<file path="src/rtl/riscv_defs.sv">
// Shared definitions for the writeback path.
//   XLEN       - datapath width
//   REG_ADDR_W - register index width
//   NUM_REGS   - architectural register count (width of the busy scoreboard)
//   ZERO_REG   - hard-wired zero register index
//   wb_src_e   - which source drives the register-file write port in a cycle
package riscv_defs;

    localparam int unsigned XLEN       = 32;
    localparam int unsigned REG_ADDR_W = 5;
    localparam int unsigned NUM_REGS   = 32;
    localparam logic [REG_ADDR_W-1:0] ZERO_REG = 5'd0;

    typedef enum logic [1:0] {
        WB_SRC_NONE,
        WB_SRC_ALU,
        WB_SRC_LOAD
    } wb_src_e;

endpackage

</file>
<file path="src/rtl/wb_load_queue.sv">
// In-order load queue for the writeback stage.
// Entries are allocated at the tail on issue, filled in order at the fill
// pointer as responses return, and retired from the head once filled.
//   clk, rst     - clock, asynchronous active-high reset
//   issue_valid  - allocate an entry (ignored while full)
//   issue_rd     - destination register of the issued load
//   resp_valid   - load data returning for the oldest unfilled entry
//   resp_data    - returning load data
//   pop          - retire the head entry (only meaningful with head_ready)
//   head_ready   - head entry is valid and holds its data
//   head_rd      - destination register of the head entry
//   head_data    - data of the head entry
//   issue_ready  - queue not full (from registered count)
//   count        - occupied entries
//   entry_valid  - per-entry valid flags, for the busy scoreboard
//   entry_rd     - per-entry destination registers, for the busy scoreboard
module wb_load_queue
    import riscv_defs::*;
#(
    parameter int unsigned XLEN  = riscv_defs::XLEN,
    parameter int unsigned DEPTH = 4,
    localparam int unsigned PW   = $clog2(DEPTH),
    localparam int unsigned CW   = PW + 1
)(
    input  logic                           clk,
    input  logic                           rst,
    input  logic                           issue_valid,
    input  logic [REG_ADDR_W-1:0]          issue_rd,
    input  logic                           resp_valid,
    input  logic [XLEN-1:0]                resp_data,
    input  logic                           pop,
    output logic                           head_ready,
    output logic [REG_ADDR_W-1:0]          head_rd,
    output logic [XLEN-1:0]                head_data,
    output logic                           issue_ready,
    output logic [CW-1:0]                  count,
    output logic [DEPTH-1:0]               entry_valid,
    output logic [DEPTH-1:0][REG_ADDR_W-1:0] entry_rd
);

    logic [PW-1:0]   head_ptr;
    logic [PW-1:0]   tail_ptr;
    logic [PW-1:0]   fill_ptr;
    logic [DEPTH-1:0] valid;
    logic [DEPTH-1:0] filled;
    logic [DEPTH-1:0][REG_ADDR_W-1:0] rd_q;
    logic [XLEN-1:0] data_q [DEPTH];

    logic issue_fire;
    logic pop_fire;

    // Readiness comes from the registered count only, so a pop in the same
    // cycle never lets a new issue into a full queue.
    assign issue_ready = (count < CW'(DEPTH));
    assign issue_fire  = issue_valid && issue_ready;

    assign head_ready  = valid[head_ptr] && filled[head_ptr];
    assign pop_fire    = pop && head_ready;
    assign head_rd     = rd_q[head_ptr];
    assign head_data   = data_q[head_ptr];

    assign entry_valid = valid;
    assign entry_rd    = rd_q;

    // Issue writes at the tail, responses at the fill pointer and pops at the
    // head. The three never target the same entry in a legal cycle: the tail
    // equals the head only when empty or full, and the fill pointer only
    // reaches the tail when no unfilled entry remains.
    always_ff @(posedge clk or posedge rst) begin
        if (rst) begin
            head_ptr <= '0;
            tail_ptr <= '0;
            fill_ptr <= '0;
            count    <= '0;
            valid    <= '0;
            filled   <= '0;
            rd_q     <= '0;
            for (int unsigned i = 0; i < DEPTH; i++) begin
                data_q[i] <= '0;
            end
        end else begin
            if (issue_fire) begin
                valid[tail_ptr]  <= 1'b1;
                filled[tail_ptr] <= 1'b0;
                rd_q[tail_ptr]   <= issue_rd;
                tail_ptr         <= tail_ptr + PW'(1);
            end
            if (resp_valid) begin
                filled[fill_ptr] <= 1'b1;
                data_q[fill_ptr] <= resp_data;
                fill_ptr         <= fill_ptr + PW'(1);
            end
            if (pop_fire) begin
                valid[head_ptr] <= 1'b0;
                head_ptr        <= head_ptr + PW'(1);
            end
            count <= count + CW'(issue_fire) - CW'(pop_fire);
        end
    end

endmodule

</file>
<file path="src/rtl/wb_arbiter.sv">
// Writeback arbiter: merges single-cycle ALU results and in-order load
// responses onto the register file's single write port, and publishes a
// per-register busy scoreboard for decode.
//   clk, rst        - clock, asynchronous active-high reset
//   alu_valid       - ALU result present this cycle (always has priority)
//   alu_rd, alu_wd  - ALU destination register and result
//   ld_issue_valid  - load issued this cycle, allocates a queue entry
//   ld_issue_rd     - load destination register
//   ld_issue_ready  - load queue not full
//   ld_resp_valid   - load data returning, in issue order
//   ld_resp_data    - returning load data
//   rf_we/rf_rd/rf_wd - registered register-file write port
//   busy            - bit i set while a write to xi is still pending
//   lq_count        - occupied load-queue entries
module wb_arbiter
    import riscv_defs::*;
#(
    parameter int unsigned XLEN     = riscv_defs::XLEN,
    parameter int unsigned LQ_DEPTH = 4
)(
    input  logic                      clk,
    input  logic                      rst,
    input  logic                      alu_valid,
    input  logic [4:0]                alu_rd,
    input  logic [XLEN-1:0]           alu_wd,
    input  logic                      ld_issue_valid,
    input  logic [4:0]                ld_issue_rd,
    output logic                      ld_issue_ready,
    input  logic                      ld_resp_valid,
    input  logic [XLEN-1:0]           ld_resp_data,
    output logic                      rf_we,
    output logic [4:0]                rf_rd,
    output logic [XLEN-1:0]           rf_wd,
    output logic [31:0]               busy,
    output logic [$clog2(LQ_DEPTH):0] lq_count
);

    logic                                head_ready;
    logic [REG_ADDR_W-1:0]               head_rd;
    logic [XLEN-1:0]                     head_data;
    logic [LQ_DEPTH-1:0]                 entry_valid;
    logic [LQ_DEPTH-1:0][REG_ADDR_W-1:0] entry_rd;
    logic                                pop;
    wb_src_e                             sel;

    wb_load_queue #(
        .XLEN  (XLEN),
        .DEPTH (LQ_DEPTH)
    ) u_lq (
        .clk         (clk),
        .rst         (rst),
        .issue_valid (ld_issue_valid),
        .issue_rd    (ld_issue_rd),
        .resp_valid  (ld_resp_valid),
        .resp_data   (ld_resp_data),
        .pop         (pop),
        .head_ready  (head_ready),
        .head_rd     (head_rd),
        .head_data   (head_data),
        .issue_ready (ld_issue_ready),
        .count       (lq_count),
        .entry_valid (entry_valid),
        .entry_rd    (entry_rd)
    );

    // ALU always wins; a filled load head waits as long as the ALU is busy.
    always_comb begin
        sel = WB_SRC_NONE;
        if (alu_valid) begin
            sel = WB_SRC_ALU;
        end else if (head_ready) begin
            sel = WB_SRC_LOAD;
        end
    end

    assign pop = (sel == WB_SRC_LOAD);

    // Writes to x0 still occupy the port slot but never assert the enable.
    always_ff @(posedge clk or posedge rst) begin
        if (rst) begin
            rf_we <= 1'b0;
            rf_rd <= '0;
            rf_wd <= '0;
        end else begin
            case (sel)
                WB_SRC_ALU: begin
                    rf_we <= (alu_rd != ZERO_REG);
                    rf_rd <= alu_rd;
                    rf_wd <= alu_wd;
                end
                WB_SRC_LOAD: begin
                    rf_we <= (head_rd != ZERO_REG);
                    rf_rd <= head_rd;
                    rf_wd <= head_data;
                end
                default: begin
                    rf_we <= 1'b0;
                end
            endcase
        end
    end

    // Scoreboard from state only: every queued load (filled or not) plus the
    // write sitting in the output register, which the file has not seen yet.
    always_comb begin
        busy = '0;
        for (int unsigned i = 0; i < LQ_DEPTH; i++) begin
            if (entry_valid[i]) begin
                busy[entry_rd[i]] = 1'b1;
            end
        end
        if (rf_we) begin
            busy[rf_rd] = 1'b1;
        end
        busy[ZERO_REG] = 1'b0;
    end

endmodule

</file>
<file path="config.mk">
export PLATFORM = asap7
export DESIGN_NAME = wb_arbiter
export DESIGN_NICKNAME = d
export VERILOG_FILES = /design/src/rtl/riscv_defs.sv /design/src/rtl/wb_load_queue.sv /design/src/rtl/wb_arbiter.sv
export SDC_FILE = /design/constraint.sdc
export NUM_CORES = 1
export LEC_CHECK = 0
export BUFFER_PORTS_ARGS = -buffer_cell BUFx2_ASAP7_75t_R
export CAP_MARGIN = 20
export CELL_PAD_IN_SITES_DETAIL_PLACEMENT = 0
export CELL_PAD_IN_SITES_GLOBAL_PLACEMENT = 1
export CORE_MARGIN = 1
export CORE_UTILIZATION = 30
export CORNER = TC
export DETAILED_ROUTE_END_ITERATION = 12
export PLACE_DENSITY = 0.54
export SLEW_MARGIN = 20
export SYNTH_ARGS = -nofsm -noshare
export SYNTH_HDL_FRONTEND = slang
export SYNTH_HIERARCHICAL = 1
export SYNTH_MINIMUM_KEEP_SIZE = 0
export SYNTH_SLANG_ARGS = --single-unit
export TNS_END_PERCENT = 10
</file>
<file path="constraint.sdc">
# times in ps, capacitances in fF
create_clock -name clk -period 780 [get_ports clk]
set_clock_uncertainty 20 [all_clocks]
set_input_delay 234 -clock clk [delete_from_list [all_inputs] [get_ports clk]]
set_output_delay 234 -clock clk [all_outputs]
set_load 0.5 [all_outputs]
</file>
==> results.md, run 1 <==
- CP peak stage delay: 64 ps
- Cts bufs inserted: 15
- Post-CTS Hold Fix Bufs: 0
- Maxcap violations: 0
- I/O Buffers: 151
- Seq cells post-synth: 203
- Lkg Pwr: 136 nW
- VDD IR max: 3610 uV
- WL M2: 2120 um
- Hold slack: between 40 and 50 ps
- Vias: ~13000
- Routed M3 length: 2010 um
- Vias in the first global route: 11359
- Synth unique cells: 39
- Min cycle time layout: about 630 ps
- Status: finished clean
- Wire length on M4: around 370 um
- Post-synthesis xor/xnor area fraction: 0.656%
- Worst slew margin: roughly 20%
- Pre-Repair DR Iteration Count: 4
- Critical path startpoint: u_lq/entry_rd[9]$_DFFE_PP0P_
- Clock Latency Late Sink: 85 ps
- Cts repair resizes: 0
- GRT busiest layer: M2
- Worst Path Required: 526 ps
- Crit Path Category: register to output pin
- N_diodes: 0
- Gr usage total: 8.02%
- Syn_area_per_cell: 0.138 sq um
- Synth Warn #: 33
- Die area: roughly 700 sq um
- Die W: around 26 um
- Ports: 153
- Total Power: between 2 and 2.5 mW
- Post-synthesis sequential area ratio: 43.8%
- Routed WL per cell: 2.64 um
- CTS Root Cell: BUFx8
- Crit path top cell by count: INVx1
- Gpl congestion: about 0.54
- Chip height: 26.2 um
- Setup crit start kind: register
- Final period util: 81.0%
- Core Box Area: 580 sq um
- Slowest CP cell: DFFASRHQNx1
- ANT nets after route: 0
- Crit end category: output pin
- M2 Resource Use GR: 21.5%
- Worst-case clock buffer depth: 3
- Adder-cell share of the synthesized area: 0.116%
- CTS sink cnt: 203
- Fillcell total: 2873
- Clock slew at reported path FFs: approximately 15 ps
- GRT overflow: 0
- RSZ-0062 raised after global routing: false
- PwrDens: 10300 mW/mm^2
- Nets: 1655
- HP Class: register to register
- Final hold viol count: 0
- Reg2reg path depth: 10
- Reg-to-Reg End: u_lq/count[2]$_DFF_PP0_
- Synthesis-to-finish area growth: 13.6%
- Worst Path Max Fanout: 17
- H-tree depth: 1
- Largest net degree at the start of global routing: 98
- Worst reg2reg startpoint: u_lq/head_ptr[1]$_DFFE_PP0P_
- Starting Density: 30.3%
- GR Util M3: between 10 and 15%
- First-iteration detailed-routing DRC count: 277
- Fin. max-slew vios: 0
- Compound-cell area share of the yosys netlist: 23.8%
- Via/cell ratio: 7.28
- Global-route wire length before repair: 6910 um
- GRT M4 Usage: 2.06%
- Post-CTS setup repair buffer count: 0
- R2R setup slack: 317 ps
- Crit path cell chain: INVx1 > INVx1 > AND2x2 > AO222x2 > AO221x1 > BUFx2
- Setup Viol. Count Final: 0
- Max Fclk: 1.58 GHz
- Num rows: between 80 and 90
- Largest family of logic cells by synthesized area: compound AO/OA/AOI/OAI gates
- Final setup TNS: 0 ps
- Crit path arrival time: 378 ps
- Worst-Margin Slew: 255 ps
- Share of layout cells above drive strength 1: 33.8%
- DRC viols: 0
- Mapped cell area: 176 sq um
- CTS tree: built
- Dpl hpwl: 3180 um
- Final wirelength: ~4700 um
- Crit path to: busy[15]
- Post-synthesis simple-gate area fraction: 23.2%
- Post-Synthesis Cells: ~1300
-- sequential cells by signal (all words and copies together), names as in the netlist, 3 cells and up --
signal / flops
u_lq/entry_rd: 20
u_lq/entry_valid: 4
rf_wd: 32
u_lq/count: 3
u_lq/data_q: 128
rf_rd: 5
u_lq/filled: 4
-- cells in the mapped netlist, drive strengths merged --
master | n | area share, %
AO21 | 58 | 2.9
AOI21 | 2 | 0.13
AND5 | 2 | 0.13
AND3 | 19 | 0.95
FA | 1 | 0.12
INV | 134 | 3.4
NOR2 | 56 | 2.8
OR3 | 64 | 3.2
OR4 | 2 | 0.12
AND4 | 33 | 1.9
AO221 | 13 | 1.1
NAND2 | 180 | 9.0
AOI211 | 2 | 0.20
OA21 | 185 | 11
TIELO | 1 | 0.025
OAI21 | 33 | 2.2
AO222 | 8 | 0.80
BUF | 81 | 5.0
OR2 | 32 | 1.6
AND2 | 63 | 3.1
DFFASRHQN | 203 | 44
OR5 | 2 | 0.13
OA211 | 38 | 2.5
NOR3 | 2 | 0.18
TIEHI | 2 | 0.050
AO32 | 47 | 3.1
AO22 | 1 | 0.075
XNOR2 | 7 | 0.66
-- logic make-up after synthesis --
| kind of cell | after synthesis |
|---|---|
| buffers and inverters | 215 |
| AO/OA/AOI/OAI | 387 |
| AND/OR/NAND/NOR | 455 |
| flip-flops | 203 |
| XOR/XNOR | 7 |
| adder cells (fa/ha/maj) | 1 |
| other | 3 |
-- cells in the final DEF, fill, tap and decap left out, drive strengths merged, types with 2 or more instances in the layout --
cell type	n
OR4	2
OR2	32
TIEHI	203
NAND2	180
AND2	63
AND4	33
AO21	58
AOI21	2
NOR2	56
DFFASRHQN	203
OR3	64
AOI211	2
AO222	8
INV	139
NOR3	2
OA211	38
OA21	185
OR5	2
XNOR2	7
AO221	13
AND3	19
AND5	2
AO32	47
BUF	187
OAI21	33
-- report_power, final --
| part | switching [mW] | leakage [nW] | total, mW | internal (mW) |
|---|---|---|---|---|
| clock network | 0.121 | 8.42 | 0.259 | 0.138 |
| registers | 0.135 | 38.4 | 0.677 | 0.543 |
| logic | 0.546 | 89.4 | 1.11 | 0.562 |
-- worst max-delay path: cells and delay by family, from the launching register on --
family / cells / cell delay, ps
buffers and inverters: 3 / 113
DFF: 1 / 64
AOI/OAI and AO/OA: 2 / 75
and+or+nand+nor: 1 / 39
-- through the flow --
stage                     setup slack (ps)  cell area [sq um]  utilization (%)  cells
after floorplan                       76.9                184                -   1472
after global placement                 246                193             33.3   1734
after detailed placement               245                193             33.3   1734
after CTS                              151                199             34.3   1760
after global routing                   138                199             34.4   1762
final                                  148                199             34.4   1762
-- metal layers --
layer	share of wire [%]	vias to the layer above
M5	3.3	0
M7	0	-
M1	-	4740
M4	8.0	115
M6	0	0
M3	43	632
M2	46	7341
-- final cells by class --
| type | count | area, sq um | share of cell area, % |
|---|---|---|---|
| clock buffer | 20 | 5.00 | 2.51 |
| clock inverter | 6 | 0.773 | 0.387 |
| inverter | 134 | 6.07 | 3.04 |
| multi-input combinational | 850 | 83.7 | 42.0 |
| sequential | 203 | 77.0 | 38.6 |
| tap | 178 | 5.19 | 2.60 |
| tie | 204 | 8.92 | 4.47 |
| timing repair buffer | 167 | 12.8 | 6.42 |
-- worst min path at each step --
stage | start | to | slack, ps | cells past startpoint
6_report | u_lq/data_q[67]$_DFFE_PP0P_ | u_lq/data_q[67]$_DFFE_PP0P_ | 49 | 2
4_1_cts | u_lq/data_q[69]$_DFFE_PP0P_ | u_lq/data_q[69]$_DFFE_PP0P_ | 49 | 2
3_3_place_gp | u_lq/entry_valid[2]$_DFF_PP0_ | u_lq/entry_valid[2]$_DFF_PP0_ | 48 | 1
2_1_floorplan | u_lq/entry_valid[2]$_DFF_PP0_ | u_lq/entry_valid[2]$_DFF_PP0_ | 42 | 1
3_5_place_dp | u_lq/data_q[64]$_DFFE_PP0P_ | u_lq/data_q[64]$_DFFE_PP0P_ | 49 | 2
5_1_grt | u_lq/data_q[64]$_DFFE_PP0P_ | u_lq/data_q[64]$_DFFE_PP0P_ | 51 | 2
(Power assumes the default switching activity.)
==> inputs of run 2 (changes only) <==
--- a/config.mk
+++ b/config.mk
@@ -5,6 +5,7 @@
 export SDC_FILE = /design/constraint.sdc
 export NUM_CORES = 1
 export LEC_CHECK = 0
+export ABC_AREA = 1
 export BUFFER_PORTS_ARGS = -buffer_cell BUFx2_ASAP7_75t_R
 export CAP_MARGIN = 20
 export CELL_PAD_IN_SITES_DETAIL_PLACEMENT = 0
==> constraint.sdc (replaced) <==
# times in ps, capacitances in fF
create_clock -name clk -period 600 [get_ports clk]
set_clock_uncertainty 20 [all_clocks]
set_input_delay 180 -clock clk [delete_from_list [all_inputs] [get_ports clk]]
set_output_delay 180 -clock clk [all_outputs]
set_load 0.5 [all_outputs]
==> run 2 against run 1 <==
Via count shrank 2.9%. Synthesized area increased by 5.9%. Total power increased by 20%. Critical endpoint is now busy[14]. Global-route usage decreased by 0.33 points. Largest power group unchanged. Wire length up 0.17%.
==> results.md, run 2 <==
- Global-route wire length before repair: 6970 um (+0.84%)
- Count leader, synth: NOR2x1
- Top cells by count, synth: NOR2x1 (344), INVx1 (227), DFFASRHQNx1 (203), AO21x1 (191), AO22x1 (74)
- Gpl congestion: 0.547 (+0.51%)
- Pre-Repair DR Iteration Count: 4 (unchanged)
- Worst-case clock buffer depth: 3 (unchanged)
- WHS Endpoint: u_lq/entry_valid[2]$_DFF_PP0_
- N_diodes: 0 (unchanged)
- Post-synthesis simple-gate area fraction: 28.9% (+5.7 points)
- Reg2reg path depth: 14 (+4)
- Hold slack: 44.4 ps (-4.66 ps)
- Worst-Margin Slew: 203 ps (-51.8 ps)
- Clock slew at reported path FFs: 17 ps (about the same)
- Largest family of logic cells by synthesized area: simple AND/OR/NAND/NOR gates
- Die area: 723 sq um (+5.4%)
- Ports: 153 (unchanged)
- Wire length on M4: 238 um (-36%)
- Post-CTS Hold Fix Bufs: 0 (unchanged)
- Final wirelength: 4670 um (+0.17%)
- Setup Viol. Count Final: 0 (unchanged)
- Area share of the largest cell type after synthesis: 41.4% (-2.4 points)
- Synth Warn #: 33 (unchanged)
- Share of layout cells above drive strength 1: 16.2% (-18 points)
- Worst reg2reg startpoint: u_lq/head_ptr[0]$_DFFE_PP0P_
- Cts repair resizes: 0 (unchanged)
- Fin. max-slew vios: 0 (unchanged)
- Post-synth ARST share: 100% (unchanged)
- ANT nets after route: 0 (unchanged)
- Gr usage total: 7.69% (-0.33 points)
- Cts bufs inserted: 14 (-1)
- Clock Latency Late Sink: 82 ps (-3 ps)
- Compound-cell area share of the yosys netlist: 18.3% (-5.5 points)
- Lkg Pwr: 127 nW (-7.0%)
- Post-synthesis xor/xnor area fraction: 0.439% (-0.22 points)
- Synth unique cells: 38 (-2.6%)
- Routed M3 length: 2150 um (+6.9%)
- Core Box Area: 610 sq um (+5.2%)
- Adder-cell share of the synthesized area: 0.110% (-0.0064 points)
- PwrDens: 11700 mW/mm^2 (+14%)
- R2R setup slack: 95 ps (-221 ps)
- Die W: 26.9 um (+2.7%)
- Crit end category: output pin
- Most common cell after layout, fill and taps aside: NOR2x1
- Crit Path Category: register to output pin
- HP Class: register to register
- Crit path arrival time: 349 ps (-29 ps)
- Post-Synthesis Cells: 1377 (+8.3%)
- Largest net degree at the start of global routing: 61 (-38%)
- Final Cell Area: 210 sq um (+5.3%)
- Hold Startpoint: u_lq/entry_valid[2]$_DFF_PP0_
- Status: finished clean
- Top reg by flops: u_lq/data_q
- CTS Root Cell: BUFx8
- Final period util: between 90% and 100%
- Worst slew margin: 36.6% (+16 points)
- Most frequent cells in the layout: NOR2x1 (344), INVx1 (225), DFFASRHQNx1 (203), TIEHIx1 (203), AO21x1 (191)
- Min cycle time layout: 549 ps
- Vias in the first global route: 11405 (+0.40%)
- VDD IR max: 2550 uV (-29%)
- Worst Path Required: 400 ps (-126 ps)
- Final hold viol count: 0 (unchanged)
- Post-synthesis sequential area ratio: 41.4% (-2.4 points)
- Maxcap violations: 0 (unchanged)
- Worst Path Max Fanout: 8 (-9)
- Synth area leaders: DFFASRHQNx1 (41%), NOR2x1 (16%), AO21x1 (9.0%), NAND3x1 (5.5%), INVx1 (5.3%)
- Chip height: 26.9 um (+2.7%)
- I/O Buffers: 151 (unchanged)
- Final core occ: 34.4% (about the same)
- Vias: 12454 (-2.9%)
- CTS sink cnt: 203 (unchanged)
- Routed WL per cell: 2.50 um (-5.6%)
- GRT overflow: 0 (unchanged)
- WL M2: 2090 um (-1.4%)
- Yosys top cell by area: DFFASRHQNx1
- First-iteration detailed-routing DRC count: 232 (-16%)
- H-tree depth: 1 (unchanged)
- Max Fclk: 1.82 GHz
- Mapped cell area: 186 sq um (+5.9%)
- Syn_area_per_cell: 0.135 sq um (-2.3%)
- Post-CTS setup repair buffer count: 0 (unchanged)
- Num rows: 91 (+2.2%)
- Setup crit start kind: register
- Synthesis-to-finish area growth: 13.0%
- Max FFs per register: 128 (unchanged)
- CTS tree: built
- Final setup TNS: 0 ps (unchanged)
- DRC viols: 0 (unchanged)
- Dpl hpwl: 3320 um (+4.3%)
- Dpl cell area: 205 sq um (+5.9%)
- Nets: 1761 (+6.4%)
- Seq cells post-synth: 203 (unchanged)
- Via/cell ratio: 6.66 (-8.5%)
- Starting Density: 30.5% (+0.18 points)
- Ys flop type: DFFASRHQNx1
- WHS Path Cells: 1 (-1)
- Reg-to-Reg End: u_lq/count[2]$_DFF_PP0_
- RSZ-0062 raised after global routing: false
==> run 2: worst max-delay path by stage <==
stage               cells after the start  slack, ps                     startpoint                 endpoint
floorplan                              16        158   u_lq/head_ptr[0]$_DFFE_PP0P_  u_lq/count[2]$_DFF_PP0_
global placement                       14         95   u_lq/head_ptr[0]$_DFFE_PP0P_  u_lq/count[2]$_DFF_PP0_
detailed placement                     14         95   u_lq/head_ptr[0]$_DFFE_PP0P_  u_lq/count[2]$_DFF_PP0_
CTS                                     6         47  u_lq/entry_valid[1]$_DFF_PP0_                 busy[29]
global route                            6         34  u_lq/entry_valid[1]$_DFF_PP0_                 busy[31]
finish                                  6         51  u_lq/entry_valid[1]$_DFF_PP0_                 busy[14]
==> run 2: critical path, stage by stage, from the launching register on <==
cell,delay (ps)
DFFASRHQNx1,74
INVx1,53
NAND3x2,58
NOR2x1,25
NOR2x1,18
NAND3x1,14
BUFx2,22
==> run 2: area by class of cell <==
type,count,area (sq um)
Tap cell,182,5.31
Fill cell,3111,400
Inverter,257,12.0
Clock buffer,21,5.12
Multi-Input combinational cell,833,88.7
Tie cell,204,8.92
Sequential cell,203,77.0
Timing Repair Buffer,168,12.8
Clock inverter,2,0.146
==> run 2: stage by stage <==
stage / std cells / setup slack, ps / power [mW]
after floorplan: 1578 / 158 / 1.97
after global placement: 1847 / 94.7 / 2.15
after detailed placement: 1847 / 94.9 / 2.15
after CTS: 1870 / 47.2 / 2.49
after global routing: 1870 / 33.9 / 2.58
final: 1870 / 51.5 / 2.46
==> run 2: kinds of logic (layout without fill, tap and decap cells) <==
family	after synthesis	after routing
AND/OR/NAND/NOR	507	507
other	3	204
XOR/XNOR	5	5
adder cells (fa/ha/maj)	1	1
AO/OA/AOI/OAI	320	320
buffers and inverters	338	448
flip-flops	203	203
==> run 2: power by group <==
part / switching, mW / internal, mW
combinational: 0.761 / 0.536
sequential: 0.152 / 0.684
clock: 0.148 / 0.177
total: 1.06 / 1.40
==> run 2: per-layer routing <==
layer / part of all wire, % / vias to the layer above / GRT usage [%]
M1: - / 4749 / -
M2: 45 / 7153 / 19.4
M3: 46 / 445 / 14.7
M4: 5.1 / 105 / 1.68
M5: 4.0 / 2 / 1.97
M6: 0 / 0 / 0
M7: 0 / - / 0
==> inputs of run 3 (changes only) <==
--- a/config.mk
+++ b/config.mk
@@ -13,6 +13,7 @@
 export CORE_MARGIN = 1
 export CORE_UTILIZATION = 30
 export CORNER = TC
+export CTS_BUF_LIST = BUFx4_ASAP7_75t_R BUFx8_ASAP7_75t_R
 export DETAILED_ROUTE_END_ITERATION = 12
 export PLACE_DENSITY = 0.54
 export SLEW_MARGIN = 20
==> run 3 against run 2 <==
Non-clock buffer count unchanged. Die area is the same. Worst hold slack is essentially flat. Cell count is 1.6% higher. Clock power up 24%. Register-to-register slack is essentially flat. Total power rose by 3.3%. Utilization rose by 0.49 points. Sequential power hardly changed. Final area grew 1.4%. Combinational power hardly changed. Critical path type unchanged. Largest power group unchanged.
==> results.md, run 3 (same netlist as run 2, synthesis figures left out) <==
- Status: finished clean
- Global-route wire length before repair: 7020 um (+0.82%)
- Maxcap violations: 0 (unchanged)
- ANT nets after route: 0 (unchanged)
- Worst Path Required: 400 ps (about the same)
- CTS tree: built
- Final hold viol count: 0 (unchanged)
- Die area: 723 sq um (unchanged)
- Starting Density: 30.5% (unchanged)
- Crit Path Category: register to output pin
- CTS sink cnt: 203 (unchanged)
- Worst-case clock buffer depth: 3 (unchanged)
- Pre-Repair DR Iteration Count: 4 (unchanged)
- Final core occ: 34.9% (+0.49 points)
- Cts repair resizes: 0 (unchanged)
- Crit path arrival time: 352 ps (+4 ps)
- Die W: 26.9 um (unchanged)
- Share of layout cells above drive strength 1: 17.6% (+1.4 points)
- Vias in the first global route: 11530 (+1.1%)
- Top reg by flops: u_lq/data_q
- Clock Latency Late Sink: 88 ps (+6 ps)
- Setup crit start kind: register
- Routed WL per cell: 2.48 um (-0.49%)
- Worst slew margin: 33.9% (-2.7 points)
- N_diodes: 0 (unchanged)
- Dpl cell area: 205 sq um (unchanged)
- I/O Buffers: 151 (unchanged)
- Post-CTS Hold Fix Bufs: 0 (unchanged)
- Final period util: 92.1% (+0.65 points)
- Nets: 1775 (+0.80%)
- Final Cell Area: 213 sq um (+1.4%)
- Setup Viol. Count Final: 0 (unchanged)
- HP Class: register to register
- Ports: 153 (unchanged)
- Clock slew at reported path FFs: 16 ps (about the same)
- CTS Root Cell: BUFx8
- DRC viols: 0 (unchanged)
- Fin. max-slew vios: 0 (unchanged)
- Lkg Pwr: 129 nW (+2.2%)
- Cts bufs inserted: 28 (+14)
- Min cycle time layout: 552 ps (+3.88 ps)
- Most common cell after layout, fill and taps aside: NOR2x1
- Crit end category: output pin
- GRT overflow: 0 (unchanged)
- VDD IR max: 2430 uV (-4.7%)
- Gr usage total: 7.75% (+0.059 points)
- RSZ-0062 raised after global routing: false
- Worst-Margin Slew: 211 ps (+8.70 ps)
- First-iteration detailed-routing DRC count: 264 (+14%)
- Core Box Area: 610 sq um (unchanged)
- Via/cell ratio: 6.60 (-0.86%)
- Gpl congestion: 0.547 (unchanged)
- Synthesis-to-finish area growth: 14.6%
- Chip height: 26.9 um (unchanged)
- Final wirelength: 4720 um (+1.0%)
- Worst Path Max Fanout: 8 (unchanged)
- Most frequent cells in the layout: NOR2x1 (344), INVx1 (225), DFFASRHQNx1 (203), TIEHIx1 (203), AO21x1 (191)
- Vias: 12539 (+0.68%)
- PwrDens: 11900 mW/mm^2 (+1.9%)
- Dpl hpwl: 3320 um (unchanged)
- Largest net degree at the start of global routing: 61 (unchanged)
- Post-CTS setup repair buffer count: 0 (unchanged)
- Final setup TNS: 0 ps (unchanged)
- H-tree depth: 1 (unchanged)
- Max FFs per register: 128 (unchanged)
- Num rows: 91 (unchanged)
- Max Fclk: 1.81 GHz (-0.70%)
## run 3: final timing paths
check | startpoint | to | slack, ps | cells after the start
setup / recovery | u_lq/entry_valid[1]$_DFF_PP0_ | busy[14] | 48 | 6
hold / removal | u_lq/entry_valid[2]$_DFF_PP0_ | u_lq/entry_valid[2]$_DFF_PP0_ | 44 | 1
setup reg to reg | u_lq/head_ptr[0]$_DFFE_PP0P_ | u_lq/count[2]$_DFF_PP0_ | 95 | 14
hold reg to reg | u_lq/entry_valid[2]$_DFF_PP0_ | u_lq/entry_valid[2]$_DFF_PP0_ | 44 | 1
max in group asynchronous | rst | u_lq/data_q[6]$_DFFE_PP0P_ | 321 | 3
min in group asynchronous | rst | u_lq/data_q[85]$_DFFE_PP0P_ | 96 | 2
## run 3: area by class of cell
type | count | area (sq um)
Tie cell | 204 | 8.92
Inverter | 257 | 12.0
Tap cell | 182 | 5.31
Clock inverter | 8 | 0.889
Timing Repair Buffer | 168 | 12.8
Clock buffer | 44 | 7.33
Fill cell | 3149 | 397
Multi-Input combinational cell | 833 | 88.7
Sequential cell | 203 | 77.0
## run 3: through the flow
step	power, mW	instances	hold slack, ps	setup slack, ps
final	2.54	1899	44.4	47.6
after global routing	2.66	1899	46.1	30.4
after CTS	2.56	1899	44.9	44.5
after detailed placement	2.15	1847	44.8	94.9
after global placement	2.15	1847	44.3	94.7
after floorplan	1.97	1578	41.8	158
## run 3: worst max-delay path, stage by stage, from the launching register on
cell	delay, ps
DFFASRHQNx1	73
INVx1	53
NAND3x2	58
NOR2x1	25
NOR2x1	18
NAND3x1	14
BUFx2	22
## run 3: metal layers
layer / wire, um / GRT usage [%]
M2: 2120 / 19.5
M3: 2150 / 14.6
M4: 259 / 1.77
M5: 187 / 2.15
M6: 0 / 0
M7: 0 / 0
## run 3: power by group
group          switching [mW]  total, mW  internal [mW]
sequential              0.152      0.836          0.684
combinational           0.762       1.30          0.536
clock                   0.165      0.404          0.239
total                    1.08       2.54           1.46
